--- src/rtl/qspi_pkg.sv ---
// rtl/qspi_pkg.sv - shared opcodes, states and lane encodings for the QSPI target
package qspi_pkg;

  localparam logic [7:0] OP_READ          = 8'h03;
  localparam logic [7:0] OP_FAST_READ     = 8'h0B;
  localparam logic [7:0] OP_QUAD_OUT_READ = 8'h6B;
  localparam logic [7:0] OP_READ_STATUS   = 8'h05;

  // Same lane-select encoding as the qspi_fsm initiator.
  localparam logic [1:0] LANE_SINGLE = 2'b00;
  localparam logic [1:0] LANE_QUAD   = 2'b10;

  typedef enum logic [2:0] {
    ST_IDLE,
    ST_CMD,
    ST_ADDR,
    ST_DUMMY,
    ST_DATA,
    ST_IGNORE
  } state_t;

  function automatic logic [3:0] lane_oe(input logic [1:0] lane);
    return (lane == LANE_QUAD) ? 4'hF : 4'b0010;
  endfunction

endpackage

--- src/rtl/qspi_pin_sync.sv ---
// rtl/qspi_pin_sync.sv - 2-flop synchronizers and sclk edge detect for the QSPI pads
module qspi_pin_sync (
  input  logic       clk,
  input  logic       reset,
  input  logic       sclk_i,
  input  logic       cs_n_i,
  input  logic [3:0] io_i,
  output logic       sclk_rise,
  output logic       sclk_fall,
  output logic       cs_n_s,
  output logic [3:0] io_s
);

  logic [2:0] sclk_q;
  logic [1:0] cs_q;
  logic [3:0] io_q1;
  logic [3:0] io_q2;

  // cs_n resets to the selected level so a select held low through reset never reads as fresh.
  always_ff @(posedge clk) begin
    if (reset) begin
      sclk_q <= 3'b000;
      cs_q   <= 2'b00;
      io_q1  <= 4'h0;
      io_q2  <= 4'h0;
    end else begin
      sclk_q <= {sclk_q[1:0], sclk_i};
      cs_q   <= {cs_q[0], cs_n_i};
      io_q1  <= io_i;
      io_q2  <= io_q1;
    end
  end

  assign sclk_rise = sclk_q[1] & ~sclk_q[2];
  assign sclk_fall = ~sclk_q[1] & sclk_q[2];
  assign cs_n_s    = cs_q[1];
  assign io_s      = io_q2;

endmodule

--- src/rtl/qspi_target_responder.sv ---
// rtl/qspi_target_responder.sv - flash-side QSPI responder serving read-class commands
module qspi_target_responder
  import qspi_pkg::*;
#(
  parameter int ADDR_BYTES   = 3,
  parameter int DUMMY_CYCLES = 8,
  parameter int MEM_AW       = 24
) (
  input  logic              clk,
  input  logic              reset,
  input  logic              sclk_i,
  input  logic              cs_n_i,
  input  logic [3:0]        io_i,
  output logic [3:0]        io_o,
  output logic [3:0]        io_oe_o,
  output logic [MEM_AW-1:0] mem_addr_o,
  output logic              mem_re_o,
  input  logic [7:0]        mem_rdata_i,
  input  logic [7:0]        status_i,
  output logic              busy_o
);

  localparam int ADDR_BITS = 8 * ADDR_BYTES;

  logic                 sclk_rise, sclk_fall, cs_n_s;
  logic [3:0]           io_s;
  state_t               state, next_state;
  logic [7:0]           cnt;
  logic [6:0]           cmd_sr;
  logic [ADDR_BITS-2:0] addr_sr;
  logic [MEM_AW-1:0]    addr;
  logic [1:0]           lane;
  logic                 dummy_en, status_mode, armed, driving, re_d;
  logic [2:0]           phase;
  logic [7:0]           sr, next_byte, cur_byte, opcode;
  logic [ADDR_BITS-1:0] addr_full;
  logic                 last_phase;

  qspi_pin_sync u_sync (
    .clk       (clk),
    .reset     (reset),
    .sclk_i    (sclk_i),
    .cs_n_i    (cs_n_i),
    .io_i      (io_i),
    .sclk_rise (sclk_rise),
    .sclk_fall (sclk_fall),
    .cs_n_s    (cs_n_s),
    .io_s      (io_s)
  );

  always_ff @(posedge clk) begin
    if (reset) state <= ST_IDLE;
    else       state <= next_state;
  end

  always_comb begin
    opcode     = {cmd_sr, io_s[0]};
    addr_full  = {addr_sr, io_s[0]};
    last_phase = (lane == LANE_QUAD) ? (phase == 3'd1) : (phase == 3'd7);
    cur_byte   = status_mode ? status_i : next_byte;
    next_state = state;
    case (state)
      ST_IDLE:  if (armed && !cs_n_s) next_state = ST_CMD;
      ST_CMD:
        if (sclk_rise && cnt == 8'd7) begin
          case (opcode)
            OP_READ, OP_FAST_READ, OP_QUAD_OUT_READ: next_state = ST_ADDR;
            OP_READ_STATUS:                          next_state = ST_DATA;
            default:                                 next_state = ST_IGNORE;
          endcase
        end
      ST_ADDR:
        if (sclk_rise && cnt == 8'(ADDR_BITS - 1))
          next_state = (dummy_en && DUMMY_CYCLES > 0) ? ST_DUMMY : ST_DATA;
      ST_DUMMY: if (sclk_rise && cnt == 8'(DUMMY_CYCLES - 1)) next_state = ST_DATA;
      default:  ;
    endcase
    // Deselect outranks any edge seen in the same cycle.
    if (state != ST_IDLE && cs_n_s) next_state = ST_IDLE;
    busy_o  = (state != ST_IDLE);
    io_oe_o = (state == ST_DATA && driving) ? lane_oe(lane) : 4'h0;
  end

  always_ff @(posedge clk) begin
    if (reset) begin
      cnt <= '0; cmd_sr <= '0; addr_sr <= '0; addr <= '0;
      lane <= LANE_SINGLE; dummy_en <= 1'b0; status_mode <= 1'b0;
      armed <= 1'b0; driving <= 1'b0; re_d <= 1'b0; phase <= '0;
      sr <= '0; next_byte <= '0; io_o <= 4'h0; mem_addr_o <= '0; mem_re_o <= 1'b0;
    end else begin
      mem_re_o <= 1'b0;
      re_d     <= mem_re_o;
      if (cs_n_s) armed <= 1'b1;
      if (re_d) next_byte <= mem_rdata_i;
      if (state == ST_IDLE || cs_n_s) begin
        cnt <= '0; phase <= '0; driving <= 1'b0;
        if (state != ST_IDLE) io_o <= 4'h0;
      end else begin
        case (state)
          ST_CMD:
            if (sclk_rise) begin
              cmd_sr <= opcode[6:0];
              cnt    <= (cnt == 8'd7) ? 8'd0 : cnt + 8'd1;
              if (cnt == 8'd7) begin
                lane        <= (opcode == OP_QUAD_OUT_READ) ? LANE_QUAD : LANE_SINGLE;
                dummy_en    <= (opcode == OP_FAST_READ) || (opcode == OP_QUAD_OUT_READ);
                status_mode <= (opcode == OP_READ_STATUS);
              end
            end
          ST_ADDR:
            if (sclk_rise) begin
              addr_sr <= addr_full[ADDR_BITS-2:0];
              cnt     <= (cnt == 8'(ADDR_BITS - 1)) ? 8'd0 : cnt + 8'd1;
              if (cnt == 8'(ADDR_BITS - 1)) begin
                addr       <= addr_full[MEM_AW-1:0];
                mem_addr_o <= addr_full[MEM_AW-1:0];
                mem_re_o   <= 1'b1;
              end
            end
          ST_DUMMY:
            if (sclk_rise) cnt <= (cnt == 8'(DUMMY_CYCLES - 1)) ? 8'd0 : cnt + 8'd1;
          ST_DATA:
            if (sclk_fall) begin
              driving <= 1'b1;
              phase   <= last_phase ? 3'd0 : phase + 3'd1;
              if (lane == LANE_QUAD) begin
                io_o <= (phase == 3'd0) ? cur_byte[7:4] : sr[7:4];
                sr   <= (phase == 3'd0) ? {cur_byte[3:0], 4'h0} : {sr[3:0], 4'h0};
              end else begin
                io_o <= {2'b00, (phase == 3'd0) ? cur_byte[7] : sr[7], 1'b0};
                sr   <= (phase == 3'd0) ? {cur_byte[6:0], 1'b0} : {sr[6:0], 1'b0};
              end
              // Fetch the following byte while the last bit/nibble of this one is on the pads.
              if (last_phase && !status_mode) begin
                addr       <= addr + MEM_AW'(1);
                mem_addr_o <= addr + MEM_AW'(1);
                mem_re_o   <= 1'b1;
              end
            end
          default: ;
        endcase
      end
    end
  end

endmodule
--- config.mk ---
export PLATFORM = ihp-sg13g2
export DESIGN_NAME = qspi_target_responder
export DESIGN_NICKNAME = d
export VERILOG_FILES = /design/src/rtl/qspi_pkg.sv /design/src/rtl/qspi_pin_sync.sv /design/src/rtl/qspi_target_responder.sv
export SDC_FILE = /design/constraint.sdc
export NUM_CORES = 1
export LEC_CHECK = 0
export BUFFER_PORTS_ARGS = -buffer_cell sg13g2_buf_2
export CAP_MARGIN = 30
export CORE_MARGIN = 18
export CORE_UTILIZATION = 40
export CTS_CLUSTER_DIAMETER = 200
export DETAILED_ROUTE_END_ITERATION = 6
export PLACE_DENSITY = 0.66
export SETUP_SLACK_MARGIN = 0.5
export SLEW_MARGIN = 40
export SYNTH_ARGS = -nofsm -noshare
export SYNTH_HDL_FRONTEND = slang
export SYNTH_SLANG_ARGS = --single-unit
--- constraint.sdc ---
create_clock -name clk -period 2.8 [get_ports clk]
set_input_delay 0 -clock clk [delete_from_list [all_inputs] [get_ports clk]]
set_output_delay 0 -clock clk [all_outputs]
set_load 0.02 [all_outputs]
==> results of run 1 <==
## path summary, 6_finish.rpt
| check | slack, ns | end | depth (start not counted) | from |
|---|---|---|---|---|
| worst max-delay path | 0.85 | addr[14]$_SDFFE_PP0P_ | 8 | cnt[3]$_SDFFE_PP0P_ |
| worst min register to register | 0.26 | u_sync.sclk_q[1]$_SDFF_PP0_ | 1 | u_sync.sclk_q[0]$_SDFF_PP0_ |
| worst max register to register | 0.85 | addr[14]$_SDFFE_PP0P_ | 8 | cnt[3]$_SDFFE_PP0P_ |
| worst min-delay path | 0.06 | sr[1]$_SDFFE_PP0P_ | 4 | status_i[0] |
## critical path, delay by kind of cell (launching register included)
family          cells  cell delay, ns
compound gates      3            0.55
buf+inv             2            0.43
flops               1            0.21
simple gates        3            0.62
## metrics by stage
stage	hold slack, ns	power, W	utilization (%)	worst slack [ns]	instances
after floorplan	0.0901	0.00207	-	1.40	748
after global placement	0.153	0.00210	45.2	0.926	797
after detailed placement	0.157	0.00210	45.2	0.856	797
after CTS	0.0441	0.00342	49.3	0.838	837
after global routing	0.0549	0.00349	49.3	0.670	837
final	0.0550	0.00339	49.3	0.855	837
## per-layer routing
metal   vias up  part of all wire (%)  global-route usage [%]
Metal2     2121                    55                    17.0
Metal5        -                     0                       0
Metal1     2536                     -                       -
Metal3       93                    42                    10.3
Metal4        0                   2.4                       0
## sequential cells by signal (all words and copies together), names as in the netlist, 3 cells and up
signal / cells
cnt: 8
phase: 3
io_o: 4
next_byte: 8
u_sync.sclk_q: 3
addr: 24
sr: 7
addr_sr: 23
cmd_sr: 7
state: 3
## cells in the final DEF (no fill, tap or decap), types with 10 or more instances in the layout
cell,n
buf_1,48
dlygate4sd3_1,12
nor2b_1,24
nand2b_1,30
nand2_1,92
nand3_1,22
mux2_1,13
dfrbpq_1,101
inv_1,30
o21ai_1,31
a22oi_1,10
nor2_1,60
a21oi_1,96
and2_1,13
nor3_1,24
tiehi,101
buf_16,16
buf_2,54
## power by group
| part | switching [W] | total (W) | internal [W] |
|---|---|---|---|
| Sequential | 0.00000713 | 0.00197 | 0.00197 |
| Clock | 0.000426 | 0.00129 | 0.000867 |
| Combinational | 0.0000807 | 0.000124 | 0.0000437 |
| Total | 0.000514 | 0.00339 | 0.00288 |
## Yosys cell counts (all sizes together) (5+ instances only)
library cell    n  area (um^2)
nor2           60          435
nand3          22          200
a22oi          10          108
xor2            5         72.6
buf            53          477
nand4           9         98.0
dfrbpq        101         4950
nand2          93          679
a221oi          5         72.6
nor3           27          267
and2           13          118
nand2b         30          272
o21ai          31          281
and3            5         63.5
inv            19          103
a21o            7         88.9
mux2           13          236
a21oi          96          871
xnor2           5         72.6
nor4           10          120
nor2b          24          218
or2             5         45.4
## layout make-up
class,count,area [um^2],share of cell area [%]
clock buffers,17,749,6.24
inverters,19,103,0.862
multi-input cells,474,4370,36.4
flip-flops and latches,101,4950,41.2
tie cells,101,733,6.11
clock inverters,11,59.9,0.499
repair buffers,114,1030,8.62
## cells by family after synthesis
kind of cell           after synthesis  share of synthesized area [%]
XOR/XNOR                            10                           1.46
multiplexers                        13                           2.38
AO/OA/AOI/OAI                      149                           14.4
flip-flops                         101                           49.9
buffers and inverters               72                           5.86
other                                1                         0.0732
AND/OR/NAND/NOR                    302                           25.9
==> summary.txt, run 1 <==
Clocking
  • Clock Latency Late Sink: 0.30 ns
  • Longest Clk Path Bufs: 2
  • Clock sink total: 101
  • Clock transition at path regs: 0.03 ns
  • Cts repair resizes: 0
  • TritonCTS Buffers: 17
  • Hold buffer count at cts: 12
  • Clock root cell: buf_8
  • H-Tree Depth: 4
  • Postcts setup bufs: 0
  • CTS tree: built

Drt
  • Drt first pass iters: 4
  • Iteration-0 DRC Markers: 244
  • Metal2 wire length: 9.84 mm
  • Metal3 wire len: 7.58 mm
  • WL/cell: 21.3 um
  • Final ANT Viol Nets: 0
  • Drt drc: 0
  • DR WL Metal4: 422 um
  • Drt total wl: 17.8 mm
  • Via/cell ratio: 5.68
  • Vias: 4750

Logic synthesis
  • Ys Warns: 1
  • Synth cell types: 33
  • Average size of a mapped cell: 15.3 um^2
  • Primary FF master, synth: dfrbpq_1
  • Seq cells post-synth: 101
  • Post-Syn Instances: 648
  • Seq/Total Area, Yosys: 49.9%
  • Synth Cell Area: 0.00991 mm^2

Critical path
  • CP Launch Type: register
  • Critical path required time: 2.96 ns
  • CP max stage cell: a221oi_1
  • CP Max Fanout: 8
  • CP Capture Type: register
  • WS Path Type: reg -> reg
  • Crit path DAT: 2.10 ns
  • Max stage delay on crit path: 0.32 ns
  • Crit path cell chain: nor4_2, nand3_1, a221oi_1, and2_1, buf_1, buf_1, o21ai_1, a221oi_1

Final layout
  • ANT cells: 0
  • Area grow syn2layout: 21.1%
  • Share of layout cells above drive strength 1: 9.08%
  • Final instance area: 0.0120 mm^2
  • Final nets: 852
  • Filler cells: 1418

Timing
  • Pins over their fanout limit: 1
  • Setup Skew: 0.00396 ns
  • Setup-failing EPs final: 0
  • Hold Violations, Final: 0
  • Max_slew headroom: 85.3%
  • RSZ-0062 raised after global routing: false
  • Fmax: 514 MHz
  • Post-route setup TNS: 0 ns
  • Final period util: 69.5%
  • Max-slew violation count: 0
  • Slew @ Worst Pin: 0.369 ns
  • Final min period: 1.95 ns

Place
  • Placed standard-cell area: 0.0110 mm^2
  • Post-DP HPWL: 13.7 mm
  • I/O Buffers: 54
  • GPL Wtd Cong: 0.478

GRT
  • Initial antenna violation count: 0
  • GRT Residual Overflow: 0
  • Vias in the first global route: 4694
  • Largest net degree at the start of global routing: 17
  • Overall Global Routing Usage: 6.65%
  • First-pass GRT wire length: 29.2 mm

Run status
  • Outcome: complete, but fails checks
  • Failing checks: max-fanout violations

Pwr
  • Pwr Density: 283 mW/mm^2
  • Worst vdd ir: 15.0 mV
  • Leak: 825 nW

Die
  • Die W: 193 um
  • FP Rows: 41
  • Die area: 0.0374 mm^2
  • Area of the core: 0.0243 mm^2
  • Initial Util: 40.7%
  • IO Count: 58
  • Die Height: 193 um
  • Tap Count: 0

Hold path
  • Min-delay worst type: in -> reg

Flow run
  • Max-cap check violation count: 0
Power figures use the tool's default switching activity.
==> run 2, diff against run 1 <==
- clock period: 2.8 -> 1.8 ns (I/O delays scaled with it)
==> summary.txt, run 2 (synthesized netlist as in run 1, its figures left out) <==
Run status
  • Outcome: complete, but fails checks
  • Failing checks: max-fanout violations

GRT
  • Largest net degree at the start of global routing: 17
  • Vias in the first global route: 4899
  • First-pass GRT wire length: 30.1 mm
  • Initial antenna violation count: 0
  • Overall Global Routing Usage: 6.81%
  • GRT Residual Overflow: 0

Pwr
  • Worst vdd ir: 11.6 mV
  • Pwr Density: 420 mW/mm^2
  • Total power draw: 0.00538 W
  • Leak: 785 nW

Place
  • Placed cells: 804
  • Post-DP HPWL: 13.5 mm
  • GPL Wtd Cong: 0.516
  • I/O Buffers: 54
  • Place WS: 0.207 ns

Final layout
  • Largest register FFs: 24
  • Most frequent cells in the layout: tiehi, dfrbpq_1, nand2_1, a21oi_1, buf_2
  • Biggest regs: addr x24, addr_sr x23
  • Share of layout cells above drive strength 1: 16.2%
  • Layout Utilization: 52.7%
  • Area grow syn2layout: 29.3%
  • Most common cell after layout, fill and taps aside: tiehi
  • Largest Register: addr
  • ANT cells: 0
  • Post-Layout Cell Count: 888
  • Final nets: 899

Critical path
  • Critical path required time: 1.97 ns
  • CP max stage cell: o21ai_1
  • Crit path cell chain: nor2b_1, nand3b_1, o21ai_1, nand2_2, buf_8, buf_16, o21ai_1, a21oi_1
  • Critical path origin: u_sync.sclk_q[2]$_SDFF_PP0_
  • CP Capture Type: register
  • WS Path Type: reg -> reg
  • CP most frequent cell: o21ai_1
  • Delay-heaviest family, CP: simple AND/OR/NAND/NOR gates
  • CP Max Fanout: 8
  • FF-to-FF Start: u_sync.sclk_q[2]$_SDFF_PP0_
  • Bufs and invs on worst path: 2
  • Crit path DAT: 1.63 ns
  • CP Launch Type: register
  • Max stage delay on crit path: 0.29 ns

Die
  • FP Rows: 41
  • Die area: 0.0374 mm^2
  • Area of the core: 0.0243 mm^2
  • Die Height: 193 um
  • IO Count: 58
  • Initial Util: 40.7%
  • Die W: 193 um
  • Tap Count: 0

Clocking
  • TritonCTS Buffers: 17
  • Longest Clk Path Bufs: 2
  • CTS tree: built
  • Clock sink total: 101
  • H-Tree Depth: 4
  • Clock root cell: buf_8
  • Clock Latency Late Sink: 0.30 ns
  • Clock transition at path regs: 0.03 ns

Timing
  • Max-slew violation count: 0
  • Pins over their fanout limit: 1
  • Setup-failing EPs final: 0
  • Setup slack after layout: 0.336 ns
  • Final period util: 81.3%
  • Slew @ Worst Pin: 0.321 ns
  • Fmax: 683 MHz
  • RSZ-0062 raised after global routing: true
  • Final min period: 1.46 ns
  • Max_slew headroom: 87.2%
  • Post-route setup TNS: 0 ns
  • Hold Violations, Final: 0
  • Setup Skew: 0.00329 ns

Drt
  • Vias: 5000
  • Metal2 wire length: 10.5 mm
  • Drt first pass iters: 4
  • Via/cell ratio: 5.63
  • Iteration-0 DRC Markers: 339
  • DR WL Metal4: 749 um
  • Drt drc: 0
  • WL/cell: 21.3 um
  • Drt total wl: 19.0 mm
  • Final ANT Viol Nets: 0
  • Metal3 wire len: 7.71 mm

Flow run
  • Max-cap check violation count: 0

Hold path
  • Startpoint of the worst hold path: status_i[0]
  • Min-delay worst type: in -> reg
[run 2: repair_timing]
action	CTS	global route
setup buffers	31	9
setup endpoints to repair	69	75
resized for setup	28	35
endpoints found under the hold margin	14	0
hold buffers	12	0
pin swaps	41	22
[run 2: power by group]
| group | internal [W] | switching, W |
|---|---|---|
| Clock | 0.00137 | 0.000688 |
| Combinational | 0.000105 | 0.000144 |
| Sequential | 0.00306 | 0.0000121 |
| Total | 0.00454 | 0.000845 |
[run 2: per-layer routing]
metal	part of all wire [%]	vias to the layer above	track usage (%)
Metal5	0	-	0
Metal4	4.0	0	0.0598
Metal3	41	154	10.2
Metal2	55	2209	17.8
Metal1	-	2637	-
[run 2: final timing paths]
check / end / slack (ns) / cells past startpoint
hold / removal: sr[1]$_SDFFE_PP0P_ / 0.05 / 4
hold reg to reg: u_sync.sclk_q[1]$_SDFF_PP0_ / 0.26 / 1
setup / recovery: addr[10]$_SDFFE_PP0P_ / 0.34 / 8
setup reg to reg: addr[10]$_SDFFE_PP0P_ / 0.34 / 8
[run 2: worst register-to-register path: stages (launching register included)]
cell and delay (ns):
dfrbpq_1 0.20, nor2b_1 0.15, nand3b_1 0.10, o21ai_1 0.29, nand2_2 0.22, buf_8 0.14, buf_16 0.08, o21ai_1 0.09
a21oi_1 0.08
[run 2: final cells by class]
| class | count | area [um^2] |
|---|---|---|
| inverter | 19 | 103 |
| timing repair buffer | 161 | 1660 |
| multi-input combinational | 474 | 4510 |
| clock buffer | 21 | 778 |
| fill | 1389 | 11500 |
| sequential | 101 | 4970 |
| tie | 101 | 733 |
| clock inverter | 11 | 59.9 |
[run 2: stage by stage]
stage | instance area, um^2 | hold slack, ns
final | 12800 | 0.0478
after global routing | 12800 | 0.0483
after CTS | 12600 | 0.0350
after floorplan | 10700 | 0.0901
after global placement | 11100 | 0.154
after detailed placement | 11100 | 0.159
==> run 3, diff against run 2 <==
- clock period: 1.8 -> 1.5 ns (I/O delays scaled with it)
==> summary.txt, run 3 (synthesized netlist as in run 1, its figures left out) <==
Hold path
  • Hold Path Depth: 4
  • Min-delay worst type: in -> reg
  • Startpoint of the worst hold path: status_i[0]

Drt
  • Via/cell ratio: 5.52
  • DR WL Metal4: 1.16 mm
  • Iteration-0 DRC Markers: 378
  • Metal2 wire length: 11.5 mm
  • Final ANT Viol Nets: 0
  • Drt first pass iters: 4
  • WL/cell: 22.3 um
  • Vias: 5220
  • Drt total wl: 21.0 mm
  • Drt drc: 0
  • Metal3 wire len: 8.31 mm

Critical path
  • Bufs and invs on worst path: 11
  • Crit path DAT: 1.80 ns
  • Worst-case reg-to-reg path depth: 15
  • Stages on worst setup path: 15
  • CP most frequent cell: buf_1
  • Delay-heaviest family, CP: buffers and inverters
  • R2R setup slack: -0.12 ns
  • Reg2reg end: cnt[3]$_SDFFE_PP0P_
  • Crit path cell chain: nor4_2, nand3_1, buf_1, buf_1, buf_1, buf_1, buf_2, buf_2, buf_1, buf_1, buf_1, buf_1, buf_1, o21ai_1, nor2_1
  • Critical path origin: cnt[3]$_SDFFE_PP0P_
  • CP Launch Type: register
  • Critical path required time: 1.68 ns
  • CP max stage cell: dfrbpq_2
  • CP Capture Type: register
  • WS Path Type: reg -> reg
  • FF-to-FF Start: cnt[3]$_SDFFE_PP0P_
  • Crit path to: cnt[3]$_SDFFE_PP0P_
  • CP Max Fanout: 3
  • Max stage delay on crit path: 0.19 ns

Final layout
  • Share of layout cells above drive strength 1: 27.3%
  • Largest Register: addr
  • Layout Utilization: 57.9%
  • Most common cell after layout, fill and taps aside: tiehi
  • Most frequent cells in the layout: tiehi, buf_1, dfrbpq_1, buf_2, a21oi_1
  • Post-Layout Cell Count: 945
  • Final nets: 957
  • Biggest regs: addr x24, addr_sr x23
  • ANT cells: 0
  • Area grow syn2layout: 42.1%
  • Largest register FFs: 24

Clocking
  • Clock transition at path regs: 0.03 ns
  • H-Tree Depth: 4
  • TritonCTS Buffers: 17
  • Clock sink total: 101
  • Clock root cell: buf_8
  • CTS tree: built
  • Clock Latency Late Sink: 0.30 ns
  • Longest Clk Path Bufs: 2

Timing
  • Pins over their fanout limit: 1
  • Final min period: 1.62 ns
  • Setup-failing EPs final: 11
  • Max_slew headroom: 88.6%
  • Setup slack after layout: -0.119 ns
  • RSZ-0062 raised after global routing: true
  • Slew @ Worst Pin: 0.286 ns
  • Hold Violations, Final: 0
  • Max-slew violation count: 0
  • Fmax: 618 MHz
  • Final period util: 108%
  • Setup Skew: 0.00765 ns

Place
  • I/O Buffers: 54
  • GPL Wtd Cong: 0.533
  • Post-DP HPWL: 14.2 mm
  • Place WS: -0.0212 ns
  • Placed cells: 817

Die
  • Area of the core: 0.0243 mm^2
  • Tap Count: 0
  • Die W: 193 um
  • Initial Util: 40.7%
  • Die Height: 193 um
  • Die area: 0.0374 mm^2
  • FP Rows: 41
  • IO Count: 58

Run status
  • Outcome: complete, but fails checks
  • Failing checks: max-fanout violations, negative setup slack

Pwr
  • Pwr Density: 464 mW/mm^2
  • Leak: 740 nW
  • Total power draw: 0.00653 W
  • Worst vdd ir: 6.62 mV

GRT
  • Overall Global Routing Usage: 7.35%
  • Initial antenna violation count: 0
  • Largest net degree at the start of global routing: 17
  • First-pass GRT wire length: 32.2 mm
  • GRT Residual Overflow: 0
  • Vias in the first global route: 5238

Flow run
  • Max-cap check violation count: 0
[run 3: layer usage]
layer   global-route usage [%]  vias up  share of wire [%]
Metal1                       -     2758                  -
Metal5                       0        -               0.10
Metal2                    19.1     2326                 55
Metal4                   0.478        2                5.5
Metal3                    10.8      134                 40
[run 3: how the worst min path moves through the flow]
stage	end	slack [ns]
after CTS	sr[1]$_SDFFE_PP0P_	0.02
after floorplan	u_sync.cs_q[0]$_SDFF_PP0_	0.09
after detailed placement	u_sync.io_q1[0]$_SDFF_PP0_	0.16
after global routing	sr[1]$_SDFFE_PP0P_	0.04
after global placement	u_sync.io_q1[0]$_SDFF_PP0_	0.15
final	sr[1]$_SDFFE_PP0P_	0.04
[run 3: stage by stage]
step           hold WS, ns  setup TNS (ns)  area, um^2
2_1_floorplan       0.0901               0       11000
3_3_place_gp         0.154               0       11400
3_5_place_dp         0.156         -0.0512       11400
4_1_cts             0.0197               0       13200
5_1_grt             0.0443           -4.08       14100
6_report            0.0382          -0.328       14100
[run 3: worst reg2reg max path, stage by stage (launching register included)]
cell and delay (ns):
dfrbpq_2 0.19, nor4_2 0.18, nand3_1 0.14, buf_1 0.10, buf_1 0.07, buf_1 0.06
buf_1 0.07, buf_2 0.08, buf_2 0.07, buf_1 0.06, buf_1 0.06, buf_1 0.06
buf_1 0.06, buf_1 0.07, o21ai_1 0.13, nor2_1 0.08
[run 3: where the power goes]
group,total (W),internal (W),switching [W]
clock network,0.00247,0.00164,0.000826
registers,0.00369,0.00367,0.0000130
logic,0.000376,0.000172,0.000204
[run 3: cell type report]
cell class | count | area (um^2)
Clock buffer | 20 | 771
Timing Repair Buffer | 219 | 2570
Sequential cell | 101 | 4980
Tie cell | 101 | 733
Clock inverter | 11 | 59.9
Inverter | 19 | 122
Fill cell | 1284 | 10200
Multi-Input combinational cell | 474 | 4850
[run 3: repair_timing]
item,4_1_cts,5_1_grt
pin swaps,26,56
gates resized for setup,67,99
setup buffers,55,30
setup endpoints to repair,89,89
hold buffers,12,0
endpoints found under the hold margin,13,0
